<file path="src/rtl/spi_rm3100_pkg.sv">
// Shared types and constants for the RM3100 SPI responder.
package spi_rm3100_pkg;

  typedef enum logic [2:0] {
    WAIT_CS,
    IDLE,
    CMD,
    WR_DATA,
    RD_DATA
  } state_t;

  localparam int unsigned RW_BIT    = 7;
  localparam int unsigned BYTE_BITS = 8;

endpackage

</file>
<file path="src/rtl/spi_slave_sync.sv">
// Synchronizers for sclk, cs_n and mosi, with single-clk edge pulses for sclk and cs_n.
module spi_slave_sync #(
  parameter int unsigned SYNC_STAGES = 2
) (
  input  logic clk,
  input  logic rst,
  input  logic sclk,
  input  logic cs_n,
  input  logic mosi,
  output logic sclk_rise,
  output logic sclk_fall,
  output logic cs_rise,
  output logic cs_fall,
  output logic cs_n_s,
  output logic mosi_s
);

  logic [SYNC_STAGES-1:0] sclk_sr;
  logic [SYNC_STAGES-1:0] cs_sr;
  logic [SYNC_STAGES-1:0] mosi_sr;
  logic                   sclk_d;
  logic                   cs_d;
  logic                   sclk_s;

  // cs_n chain resets to "selected" so a frame already in progress at reset
  // release is never mistaken for a fresh one.
  always_ff @(posedge clk) begin
    if (!rst) begin
      sclk_sr <= '1;
      cs_sr   <= '0;
      mosi_sr <= '0;
      sclk_d  <= 1'b1;
      cs_d    <= 1'b0;
    end else begin
      sclk_sr[0] <= sclk;
      cs_sr[0]   <= cs_n;
      mosi_sr[0] <= mosi;
      for (int unsigned i = 1; i < SYNC_STAGES; i++) begin
        sclk_sr[i] <= sclk_sr[i-1];
        cs_sr[i]   <= cs_sr[i-1];
        mosi_sr[i] <= mosi_sr[i-1];
      end
      sclk_d <= sclk_sr[SYNC_STAGES-1];
      cs_d   <= cs_sr[SYNC_STAGES-1];
    end
  end

  assign sclk_s    = sclk_sr[SYNC_STAGES-1];
  assign cs_n_s    = cs_sr[SYNC_STAGES-1];
  assign mosi_s    = mosi_sr[SYNC_STAGES-1];
  assign sclk_rise = sclk_s & ~sclk_d;
  assign sclk_fall = ~sclk_s & sclk_d;
  assign cs_rise   = cs_n_s & ~cs_d;
  assign cs_fall   = ~cs_n_s & cs_d;

endmodule

</file>
<file path="src/rtl/spi_rm3100_slave.sv">
// SPI mode-3 responder for the RM3100 register protocol with an external register port.
// Define RM3100_AUTOINC_EN for multi-byte bursts with address auto-increment.
module spi_rm3100_slave
  import spi_rm3100_pkg::*;
#(
  parameter int unsigned SYNC_STAGES = 2,
  parameter int unsigned ADDR_W      = 7
) (
  input  logic              clk,
  input  logic              rst,
  input  logic              sclk,
  input  logic              cs_n,
  input  logic              mosi,
  output logic              miso,
  output logic              miso_oe,
  output logic              wr_en,
  output logic [ADDR_W-1:0] wr_addr,
  output logic [7:0]        wr_data,
  output logic              rd_req,
  output logic [ADDR_W-1:0] rd_addr,
  input  logic [7:0]        rd_data,
  output logic              frame_done
);

`ifdef RM3100_AUTOINC_EN
  localparam bit AUTOINC = 1'b1;
`else
  localparam bit AUTOINC = 1'b0;
`endif

  logic sclk_rise, sclk_fall, cs_rise, cs_fall, cs_n_s, mosi_s;

  spi_slave_sync #(
    .SYNC_STAGES(SYNC_STAGES)
  ) u_sync (
    .clk       (clk),
    .rst       (rst),
    .sclk      (sclk),
    .cs_n      (cs_n),
    .mosi      (mosi),
    .sclk_rise (sclk_rise),
    .sclk_fall (sclk_fall),
    .cs_rise   (cs_rise),
    .cs_fall   (cs_fall),
    .cs_n_s    (cs_n_s),
    .mosi_s    (mosi_s)
  );

  state_t                 state;
  logic [2:0]             bit_cnt;
  logic [BYTE_BITS-2:0]   rx_shift;
  logic [BYTE_BITS-1:0]   tx_shift;
  logic [BYTE_BITS-1:0]   byte_val;
  logic [ADDR_W-1:0]      addr;
  logic                   byte_done;
  logic                   active;
  logic                   commit_wr;
  logic                   byte_seen;
  logic                   data_taken;
  logic                   rd_pend;

  always_ff @(posedge clk) begin
    if (!rst) begin
      bit_cnt  <= '0;
      rx_shift <= '0;
    end else if (cs_fall) begin
      bit_cnt  <= '0;
    end else if (sclk_rise) begin
      bit_cnt  <= bit_cnt + 3'd1;
      rx_shift <= {rx_shift[BYTE_BITS-3:0], mosi_s};
    end
  end

  assign byte_val  = {rx_shift, mosi_s};
  assign byte_done = sclk_rise && (bit_cnt == 3'(BYTE_BITS - 1));
  assign active    = (state == CMD) || (state == WR_DATA) || (state == RD_DATA);
  assign commit_wr = (state == WR_DATA) && byte_done && (AUTOINC || !data_taken);

  // Write commit sits outside the cs_rise branch so a byte finishing in the
  // same clk as deselect is still written.
  always_ff @(posedge clk) begin
    if (!rst) begin
      state      <= WAIT_CS;
      miso       <= 1'b0;
      miso_oe    <= 1'b0;
      wr_en      <= 1'b0;
      wr_addr    <= '0;
      wr_data    <= '0;
      rd_req     <= 1'b0;
      rd_addr    <= '0;
      frame_done <= 1'b0;
      tx_shift   <= '0;
      addr       <= '0;
      byte_seen  <= 1'b0;
      data_taken <= 1'b0;
      rd_pend    <= 1'b0;
    end else begin
      wr_en      <= 1'b0;
      rd_req     <= 1'b0;
      frame_done <= 1'b0;
      rd_pend    <= rd_req;

      if (byte_done && active) byte_seen <= 1'b1;

      if (commit_wr) begin
        wr_en      <= 1'b1;
        wr_addr    <= addr;
        wr_data    <= byte_val;
        data_taken <= 1'b1;
        if (AUTOINC) addr <= addr + ADDR_W'(1);
      end

      if (cs_rise) begin
        state      <= IDLE;
        miso       <= 1'b0;
        miso_oe    <= 1'b0;
        frame_done <= byte_seen | (byte_done & active);
        byte_seen  <= 1'b0;
      end else begin
        case (state)
          WAIT_CS: if (cs_n_s) state <= IDLE;
          IDLE: begin
            if (cs_fall) begin
              state      <= CMD;
              miso_oe    <= 1'b1;
              data_taken <= 1'b0;
            end
          end
          CMD: begin
            if (byte_done) begin
              addr <= ADDR_W'(byte_val[6:0]);
              if (byte_val[RW_BIT]) begin
                rd_req  <= 1'b1;
                rd_addr <= ADDR_W'(byte_val[6:0]);
                state   <= RD_DATA;
              end else begin
                state   <= WR_DATA;
              end
            end
          end
          WR_DATA: ;
          RD_DATA: begin
            if (sclk_fall) begin
              miso     <= tx_shift[BYTE_BITS-1];
              tx_shift <= {tx_shift[BYTE_BITS-2:0], 1'b0};
            end
            // Without auto-increment the shifter simply drains to zero.
            if (byte_done && AUTOINC) begin
              addr    <= addr + ADDR_W'(1);
              rd_addr <= addr + ADDR_W'(1);
              rd_req  <= 1'b1;
            end
            if (rd_pend) tx_shift <= rd_data;
          end
          default: state <= WAIT_CS;
        endcase
      end
    end
  end

endmodule
</file>
<file path="config.mk">
export PLATFORM = asap7
export DESIGN_NAME = spi_rm3100_slave
export DESIGN_NICKNAME = d
export VERILOG_FILES = /design/src/rtl/spi_rm3100_pkg.sv /design/src/rtl/spi_slave_sync.sv /design/src/rtl/spi_rm3100_slave.sv
export SDC_FILE = /design/constraint.sdc
export NUM_CORES = 1
export LEC_CHECK = 0
export BUFFER_PORTS_ARGS = -buffer_cell BUFx2_ASAP7_75t_R
export CORE_MARGIN = 1.5
export CORE_UTILIZATION = 50
export CORNER = BC
export DETAILED_ROUTE_END_ITERATION = 7
export MAX_ROUTING_LAYER = M5
export PLACE_DENSITY = 0.76
export SYNTH_ARGS = -nofsm -noshare
export SYNTH_HDL_FRONTEND = slang
export SYNTH_SLANG_ARGS = --single-unit
</file>
<file path="constraint.sdc">
# times in ps, capacitances in fF
create_clock -name clk -period 490 [get_ports clk]
set_clock_uncertainty 10 [all_clocks]
set_input_delay 49 -clock clk [delete_from_list [all_inputs] [get_ports clk]]
set_output_delay 49 -clock clk [all_outputs]
set_load 1 [all_outputs]
</file>
Word-level counts from Yosys, hierarchy flattened
Index checks and enable logic that the tools add are counted.
{ "classes": {"addsub": 1, "n_eq_ne": 12, "n_mux": 14, "n_bitwise": 16, "reduce_logical": 22} }
{ "op_table": {"columns": ["operator", "count"], "rows": [
  ["$mux W8", 2],
  ["$mux W3", 4],
  ["$pmux W3 S4", 1],
  ["$reduce_and A4 Y1", 3],
  ["$not A1 Y1", 10],
  ["$reduce_and A2 Y1", 4],
  ["$mux W1", 7],
  ["$eq A3 B2 Y1 const B", 2],
  ["$eq A3 B3 Y1 const B", 2],
  ["$ne A3 B3 Y1 const B", 2],
  ["$reduce_and A3 Y1", 2],
  ["$reduce_or A2 Y1", 3],
  ["$and A1 B1 Y1", 5],
  ["$logic_and A1 B1 Y1", 4],
  ["$ne A2 B1 Y1 const B", 2],
  ["$ne A2 B2 Y1 const B", 2],
  ["$reduce_or A4 Y1", 1],
  ["$add A3 B1 Y3 const B", 1],
  ["$eq A3 B1 Y1 const B", 1],
  ["$logic_not A3 Y1", 1],
  ["$ne A3 B2 Y1 const B", 1],
  ["$logic_or A1 B1 Y1", 2],
  ["$reduce_bool A2 Y1", 1],
  ["$logic_not A1 Y1", 1],
  ["$or A1 B1 Y1", 1]
]} }
{ "totals": {"ff_bits": 66, "inputBits": 13, "out_inout_bits": 27, "wordCells": 87} }

Logic depth before layout (Yosys ltp)
Gate-level depths: netlist of the first run.
{ "logic_depth": {"word_depth": 9, "depth_mapped": 8} }

Modules after synthesis
A second synthesis of the first run with hierarchy kept.
{ "hier_totals": {"hier_cells": 315, "area_unflattened_um2": 41.014} }
{ "modules_own_cells": {"columns": ["module", "n_inst", "cells_per_inst", "area_each_um2"], "rows": [
  ["spi_rm3100_slave", 1, 288, 36.829],
  ["spi_slave_sync", 1, 27, 4.184]
]} }

Worst setup path before layout of the first run
OpenSTA, ideal clock, no wires.
{ "synth_path": {"path_kind": "register to register", "from": "register u_sync.sclk_d", "to": "register rd_addr[4]", "t_arrival_ps": 187.8, "required_time_ps": 464.8, "path_slack_ps": 277.1, "stages_incl_launch_ff": 9, "path_buffers": 3, "synth_period_minus_slack_ps": 212.9, "path_cell_list": "DFFHQNx1 > INVx2 > OR5x1 > BUFx6f > OR4x1 > BUFx6f > BUFx12f > NAND2x1 > OA211x2"} }
{ "synth_via": {"elab_chain_len": 4} }
{ "synth_rtl": {"columns": ["item", "line_no", "source"], "rows": [
  ["start: declaration", "spi_slave_sync.sv:21", "logic sclk_d;"],
  ["start signal: assignment", "spi_slave_sync.sv:43", "sclk_d <= sclk_sr[SYNC_STAGES-1];"],
  ["$not A1 Y1", "spi_slave_sync.sv:51", "assign sclk_rise = sclk_s & ~sclk_d;"],
  ["$and A1 B1 Y1", "spi_slave_sync.sv:51", null],
  ["$logic_and A1 B1 Y1", "spi_rm3100_slave.sv:75", "assign byte_done = sclk_rise && (bit_cnt == 3'(BYTE_BITS - 1));"],
  ["$reduce_and A4 Y1 (no line)", null, null],
  ["end signal: assignment", "spi_rm3100_slave.sv:134", "rd_addr <= ADDR_W'(byte_val[6:0]);"],
  ["end signal: assignment", "spi_rm3100_slave.sv:150", "rd_addr <= addr + ADDR_W'(1);"],
  ["end: declaration", "spi_rm3100_slave.sv:20", "output logic [ADDR_W-1:0] rd_addr,"]
]} }
Every way passes these cells.
A chain may end at the register's enable or synchronous reset.

Worst setup path after layout of the first run
Ends and elaborated chain as after synthesis.

==> flow_summary.json, run 1 <==
{
  "drtAntennaViolNets": 0,
  "portBuffers": 39,
  "cts_resized": 0,
  "stdcell_count": 400,
  "synthesis.nets": 315,
  "finalCritPeriodShare": 0.5458,
  "design_area_um2": 44.26,
  "nets": 345,
  "synth_cell_types": 27,
  "ys.flop_type": "DFFHQNx1",
  "gr-usage-all-layers": 0.07236,
  "cts_tree": "built",
  "route.detailed.drc": 0,
  "required_ps": 517,
  "period_minus_slack_ps": 267.4,
  "syn_inst": 302,
  "drtIter0Drc": 116,
  "wl_per_cell_um": 1.598,
  "routed_wirelength_um": 639,
  "cts-root-buf": "BUFx2",
  "core_um2": 77.45,
  "gp_congestion": 0.5337,
  "start_kind": "register",
  "via_per_inst": 6.340,
  "numPlacedInstances": 385,
  "end_kind": "register",
  "diodes": 0,
  "path_clk_slew_ps": 23,
  "syn_area_per_cell_um2": 0.1334,
  "async_flop_share": 0,
  "synth_warnings": 1,
  "slew_headroom": 0.5686,
  "die_x_um": 11.98,
  "status": "complete, no violations",
  "ys_seq_area_frac": 0.4777,
  "setup_ws_ps": 222.6,
  "finalSetupTns_ps": 0,
  "die_h_um": 11.98,
  "max_slew.worst_pin.slew_ps": 138.1,
  "htreeDepth": 3,
  "path_cells": "INVx2, OR5x1, OR4x1, NAND2x1, OA211x2",
  "cap_violations": 0,
  "dp_hpwl_um": 452,
  "row_count": 32,
  "cp_max_fo": 17,
  "cts_buffers": 9,
  "finalHoldViolCount": 0,
  "drive_gt1_frac": 0.3661,
  "placed_cell_area_um2": 43.08,
  "overflow": 0,
  "cpPeakStageDelay_ps": 73,
  "ios": 40,
  "rsz0062_at_grt": "false",
  "synth_seq_cells": 66,
  "syn-cell-area_um2": 40.29,
  "grt_pass1_wl_um": 1070,
  "postCtsSetupBuffers": 0,
  "start_util": 0.5201,
  "crit_type": "register to register",
  "min_path_type": "input pin to register",
  "clock_latency_ps": 44,
  "critPathBufInv": 1,
  "drtPass1Iterations": 4,
  "dieArea_um2": 143.4,
  "vias": 2536,
  "powerDensity_nw_per_um2": 7734,
  "max_clock_freq_mhz": 3739,
  "slew_violations": 0,
  "grt_max_degree": 58,
  "grt_pass1_vias": 2336,
  "holdBufCountCts": 0,
  "arrival_ps": 294,
  "p_leak_nw": 28.42,
  "crit_family": "simple AND/OR/NAND/NOR gates",
  "setup_viol": 0,
  "clockBufferDepth": 2,
  "cp_slowest_cell": "OR4x1",
  "peakVddDrop_v": 0.001749,
  "syn_to_final_growth_pct": 9.879,
  "cts.sinks": 66,
  "dp_slack_ps": 219.1
}
path summary, 6_finish.rpt:
check | from | slack, ps | depth (start not counted) | end
setup / recovery | u_sync.sclk_d$_SDFF_PN1_ | 223 | 5 | rd_addr[4]$_SDFFE_PN0P_
hold / removal | mosi | 4 | 2 | u_sync.mosi_sr[0]$_SDFF_PN0_
setup reg to reg | u_sync.sclk_d$_SDFF_PN1_ | 223 | 5 | rd_addr[4]$_SDFFE_PN0P_
hold reg to reg | u_sync.sclk_sr[0]$_SDFF_PN1_ | 20 | 1 | u_sync.sclk_sr[1]$_SDFF_PN1_
cells in the final DEF, fill, tap and decap left out, drive strengths merged:
master | synthesis | layout
AOI21 | 3 | 3
NOR3 | 1 | 1
NAND2 | 47 | 47
AOI211 | 2 | 2
NOR2 | 6 | 6
OR5 | 1 | 1
OR2 | 1 | 1
AND3 | 6 | 6
OA21 | 7 | 7
INV | 48 | 50
AND4 | 2 | 2
OR3 | 17 | 17
OAI21 | 9 | 9
XOR2 | 1 | 1
OA211 | 46 | 46
OR4 | 4 | 4
BUF | 20 | 52
AND2 | 10 | 10
AO21 | 5 | 5
DFFHQN | 66 | 66
kinds of logic after synthesis:
kind of cell              count (synthesis)  synth area share
xor gates and xnor gates                  1          0.003981
and+or+nand+nor                          95            0.2128
AOI/OAI and AO/OA                        72            0.2052
buffers and inverters                    68            0.1003
DFF                                      66            0.4777
synth_stat cells (4+ instances only):
| library cell | number | area [µm²] |
|---|---|---|
| DFFHQNx1 | 66 | 19.25 |
| NAND2x1 | 47 | 4.112 |
| INVx1 | 46 | 2.012 |
| OA211x2 | 46 | 5.365 |
| OR3x1 | 16 | 1.400 |
| BUFx2 | 11 | 0.8019 |
| AND2x2 | 10 | 0.8748 |
| OAI21x1 | 9 | 1.050 |
| OA21x2 | 7 | 0.7144 |
| AND3x1 | 6 | 0.5249 |
| AO21x1 | 5 | 0.4374 |
| BUFx3 | 5 | 0.4374 |
| NOR2x1 | 5 | 0.4374 |
| OR4x1 | 4 | 0.4082 |
layout make-up:
| cell class | instances | area, µm² |
|---|---|---|
| Clock buffer | 13 | 1.035 |
| Clock inverter | 2 | 0.1458 |
| Fill cell | 403 | 33.18 |
| Inverter | 48 | 2.129 |
| Multi-Input combinational cell | 168 | 17.00 |
| Sequential cell | 66 | 19.25 |
| Tap cell | 64 | 1.866 |
| Timing Repair Buffer | 39 | 2.843 |
layer usage:
| metal | wire (µm) | vias up | global-route usage |
|---|---|---|---|
| M1 | - | 1059 | - |
| M2 | 293 | 1329 | 0.1412 |
| M3 | 269 | 124 | 0.09051 |
| M4 | 50 | 24 | 0.01811 |
| M5 | 26 | 0 | 0.02584 |
| M6 | 0 | 0 | - |
| M7 | 0 | - | - |
report_power, final:
group / switching, mW / internal, mW
clock network: 0.0693 / 0.0414
logic: 0.0127 / 0.0110
registers: 0.00295 / 0.205
total: 0.0850 / 0.257
sequential cells by signal (all words and copies together) (netlist names), 2 cells and up:
name / flops
u_sync.cs_sr: 2
u_sync.mosi_sr: 2
u_sync.sclk_sr: 2
tx_shift: 8
rx_shift: 7
bit_cnt: 3
state: 3
wr_addr: 7
rd_addr: 7
wr_data: 8
addr: 7
through the flow:
step / utilization / hold WS [ps] / power, mW
after floorplan: - / 20.38 / 0.2362
after global placement: 0.5563 / 20.99 / 0.2396
after detailed placement: 0.5563 / 21.23 / 0.2400
after CTS: 0.5715 / 2.785 / 0.3439
after global routing: 0.5715 / 0.3093 / 0.3523
final: 0.5715 / 3.743 / 0.3424
No activity file was read; power rests on OpenSTA's default activity.
==> inputs of run 2 (changes only) <==
==> constraint.sdc (replaced) <==
# times in ps, capacitances in fF
create_clock -name clk -period 280 [get_ports clk]
set_clock_uncertainty 10 [all_clocks]
set_input_delay 28 -clock clk [delete_from_list [all_inputs] [get_ports clk]]
set_output_delay 28 -clock clk [all_outputs]
set_load 1 [all_outputs]
==> flow_summary.json, run 2 (same netlist as run 1, synthesis figures left out) <==
{
  "drtIter0Drc": 104,
  "placed_cell_area_um2": 43.35,
  "dieArea_um2": 143.4,
  "clock_latency_ps": 45,
  "pwr-share-comb": 0.070,
  "powerDensity_nw_per_um2": 14100,
  "start_util": 0.5201,
  "gr-usage-all-layers": 0.07612,
  "setup_viol": 0,
  "slew_violations": 0,
  "finalHoldViolCount": 0,
  "layout_commonest_cell": "DFFHQNx1",
  "syn_to_final_growth_pct": 12.49,
  "drtAntennaViolNets": 0,
  "status": "complete, no violations",
  "cts_resized": 0,
  "cts-root-buf": "BUFx2",
  "dp_hpwl_um": 471.4,
  "htreeDepth": 3,
  "grt_pass1_wl_um": 1132,
  "path_clk_slew_ps": 23,
  "holdBufCountCts": 7,
  "power.net_switching_mw": 0.1490,
  "cts_buffers": 9,
  "nets": 355,
  "postCtsSetupBuffers": 0,
  "peakVddDrop_v": 0.002944,
  "numPlacedInstances": 388,
  "p_leak_nw": 29.42,
  "drive_gt1_frac": 0.3844,
  "stdcell_count": 410,
  "clockBufferDepth": 2,
  "power_frac_clock": 0.361,
  "top_regs": "tx_shift x8, wr_data x8",
  "via_per_inst": 6.468,
  "end_kind": "register",
  "die_h_um": 11.98,
  "drtPass1Iterations": 4,
  "arrival_ps": 258,
  "row_count": 32,
  "diodes": 0,
  "ios": 40,
  "netSwitchingFraction": 0.2333,
  "core_um2": 77.45,
  "die_x_um": 11.98,
  "routed_wirelength_um": 673,
  "p_int_mw": 0.4898,
  "route.detailed.drc": 0,
  "cap_violations": 0,
  "vias": 2652,
  "finalCritPeriodShare": 0.8263,
  "period_minus_slack_ps": 231.4,
  "rsz0062_at_grt": "false",
  "cp_max_fo": 15,
  "power.share.sequential": 0.569,
  "max_slew.worst_pin.slew_ps": 102.7,
  "wl_per_cell_um": 1.641,
  "grt_max_degree": 57,
  "cts.sinks": 66,
  "required_ps": 307,
  "start_kind": "register",
  "grt_pass1_vias": 2495,
  "min_path_type": "input pin to register",
  "crit_type": "register to register",
  "slew_headroom": 0.6791,
  "portBuffers": 39,
  "finalSetupTns_ps": 0,
  "layout_common_cells": "DFFHQNx1 (66), BUFx2 (57), NAND2x1 (47)",
  "cts_tree": "built",
  "design_area_um2": 45.31,
  "overflow": 0,
  "gp_congestion": 0.6040,
  "max_clock_freq_mhz": 4322
}
==> run 2: path summary, 6_finish.rpt <==
check / depth (start not counted) / from / slack, ps / endpoint
max: 5 / u_sync.sclk_d$_SDFF_PN1_ / 49 / rd_addr[1]$_SDFFE_PN0P_
min: 4 / rd_data[3] / 4 / tx_shift[3]$_SDFFE_PN0P_
max reg2reg: 5 / u_sync.sclk_d$_SDFF_PN1_ / 49 / rd_addr[1]$_SDFFE_PN0P_
min reg2reg: 1 / u_sync.sclk_sr[0]$_SDFF_PN1_ / 20 / u_sync.sclk_sr[1]$_SDFF_PN1_
==> run 2: cell type report <==
| type | instances | area [µm²] |
|---|---|---|
| Fill cell | 411 | 32.13 |
| Sequential cell | 66 | 19.25 |
| Multi-Input combinational cell | 168 | 17.00 |
| Timing Repair Buffer | 49 | 3.616 |
| Inverter | 48 | 2.129 |
| Tap cell | 64 | 1.866 |
| Clock buffer | 14 | 1.385 |
| Clock inverter | 1 | 0.07290 |
==> run 2: worst max-delay path, cell delays in order, from the launching register on <==
cell and delay [ps]:
DFFHQNx1 50, INVx2 11, OR5x1 45, OR4x1 64, NAND2x1 18, OA211x2 22
==> run 2: layer usage <==
metal	global-route usage	vias up	wire length [µm]
M3	0.1013	140	300
M6	-	0	0
M7	-	-	0
M4	0.02351	25	61
M2	0.1402	1408	285
M5	0.02390	0	26
M1	-	1079	-
==> run 2: stage by stage <==
stage	hold WS (ps)	power [mW]	setup WS, ps	utilization
after floorplan	20.15	0.4133	67.05	-
after detailed placement	21.79	0.4205	47.90	0.5597
final	4.126	0.6389	48.65	0.5851
after global routing	1.276	0.6555	41.93	0.5851
after CTS	2.692	0.6414	49.78	0.5851
after global placement	21.69	0.4200	53.70	0.5597
==> run 2: power by group through the flow <==
stage / clock, mW / combinational (mW) / sequential [mW]
finish: 0.230 / 0.0450 / 0.363
floorplan: 0 / 0.0360 / 0.377
detailed placement: 0 / 0.0425 / 0.378
global placement: 0 / 0.0422 / 0.378
global route: 0.244 / 0.0471 / 0.364
CTS: 0.233 / 0.0447 / 0.363
==> inputs of run 3 (changes only) <==
==> constraint.sdc (replaced) <==
# times in ps, capacitances in fF
create_clock -name clk -period 230 [get_ports clk]
set_clock_uncertainty 10 [all_clocks]
set_input_delay 23 -clock clk [delete_from_list [all_inputs] [get_ports clk]]
set_output_delay 23 -clock clk [all_outputs]
set_load 1 [all_outputs]
==> flow_summary.json, run 3 (same netlist as run 1, synthesis figures left out) <==
{
  "status": "complete, no violations",
  "syn_to_final_growth_pct": 16.00,
  "arrival_ps": 233,
  "grt_max_degree": 45,
  "finalCritPeriodShare": 0.9077,
  "die_x_um": 11.98,
  "finalHoldViolCount": 0,
  "drtPass1Iterations": 3,
  "slew_violations": 0,
  "m3WireLength_um": 299,
  "max_slew.worst_pin.slew_ps": 94.91,
  "wl_per_cell_um": 1.585,
  "max_clock_freq_mhz": 4790,
  "grt_pass1_vias": 2404,
  "route.detailed.drc": 0,
  "nets": 374,
  "power.total_mw": 0.7704,
  "ios": 40,
  "start_util": 0.5201,
  "finalSetupTns_ps": 0,
  "cts-root-buf": "BUFx2",
  "end_kind": "register",
  "required_ps": 254,
  "clock_latency_ps": 45,
  "min_path_type": "input pin to register",
  "core_um2": 77.45,
  "diodes": 0,
  "overflow": 0,
  "p_leak_nw": 30.78,
  "gr-usage-all-layers": 0.07509,
  "period_minus_slack_ps": 208.8,
  "via_per_inst": 6.154,
  "setup_viol": 0,
  "peakVddDrop_v": 0.003483,
  "drtAntennaViolNets": 0,
  "rsz0062_at_grt": "false",
  "dp_hpwl_um": 474.8,
  "grt_pass1_wl_um": 1108,
  "postCtsSetupBuffers": 0,
  "crit_family": "simple AND/OR/NAND/NOR gates",
  "cp_slowest_cell": "DFFHQNx1",
  "cp_max_fo": 16,
  "dieArea_um2": 143.4,
  "cap_violations": 0,
  "powerDensity_nw_per_um2": 16490,
  "start_kind": "register",
  "portBuffers": 39,
  "gp_congestion": 0.5800,
  "drtIter0Drc": 78,
  "die_h_um": 11.98,
  "path_clk_slew_ps": 24,
  "top_regs": "tx_shift x8, wr_data x8",
  "clockBufferDepth": 2,
  "m4_length_um": 55,
  "row_count": 32,
  "fillerInstances": 400,
  "cts_tree": "built",
  "vias": 2640,
  "wl_m2_um": 302,
  "path_cells": "INVx1, OR3x1, OR3x1, BUFx3, OR3x1, AOI21x1",
  "routed_wirelength_um": 680,
  "drive_gt1_frac": 0.4164,
  "cts_resized": 0,
  "crit_type": "register to register",
  "layout_commonest_cell": "BUFx2",
  "cts_buffers": 9,
  "layout_common_cells": "BUFx2 (68), DFFHQNx1 (66), NAND2x1 (47)",
  "slew_headroom": 0.7034,
  "cpMostUsedCell": "OR3x1",
  "critPathBufInv": 2,
  "htreeDepth": 3,
  "cpPeakStageDelay_ps": 49,
  "cts.sinks": 66
}
-- run 3: cell types whose count changed in the layout (fill, tap and decap cells not counted), sizes merged --
cell | previous run | this run
BUF | 63 | 82
-- run 3: timing repair --
item	CTS	global route
endpoints found under the hold margin	21	1
hold buffers	18	1
endpoints found under the setup margin	0	0
-- run 3: metal layers --
layer / vias up / GRT usage / share of wire
M1: 1117 / - / -
M6: 0 / - / 0
M3: 113 / 0.09919 / 0.44
M2: 1385 / 0.1378 / 0.44
M4: 25 / 0.02378 / 0.081
M7: - / - / 0
M5: 0 / 0.02445 / 0.032
-- run 3: power breakdown --
group / internal (mW) / switching [mW]
registers: 0.437 / 0.00536
clock network: 0.120 / 0.149
logic: 0.0300 / 0.0300
-- run 3: path summary, 6_finish.rpt --
path                           startpoint                           end  slack, ps  depth (start not counted)
min                                  sclk  u_sync.sclk_sr[0]$_SDFF_PN1_          3                          4
min reg2reg  u_sync.sclk_sr[0]$_SDFF_PN1_  u_sync.sclk_sr[1]$_SDFF_PN1_         20                          1
max reg2reg         state[0]$_SDFFE_PN0P_      tx_shift[0]$_SDFFE_PN0P_         21                          6
max                 state[0]$_SDFFE_PN0P_      tx_shift[0]$_SDFFE_PN0P_         21                          6
-- run 3: worst reg2reg max path, delay by kind of cell, from the launching register on --
family,cells,stage delay [ps]
AOI/OAI and AO/OA,1,9
buffers and inverters,2,47
DFF,1,49
and+or+nand+nor,3,84
-- run 3: final cells by class --
type,instances,area [µm²],share of cell area
multi-input combinational,168,17.00,0.3638
sequential,66,19.25,0.4119
clock inverter,1,0.07290,0.001560
timing repair buffer,68,5.103,0.1092
inverter,48,2.129,0.04555
tap,64,1.866,0.03994
clock buffer,14,1.312,0.02808
-- run 3: stage by stage --
stage	util	area [µm²]	setup slack [ps]	hold slack, ps	instances
final	0.6034	46.73	21.23	3.211	429
after global routing	0.6034	46.73	16.27	1.031	429
after CTS	0.6024	46.66	23.17	0.6281	428
after detailed placement	0.5676	43.96	18.25	20.82	395
after global placement	0.5676	43.96	23.03	20.77	395
after floorplan	-	40.28	17.05	15.15	302
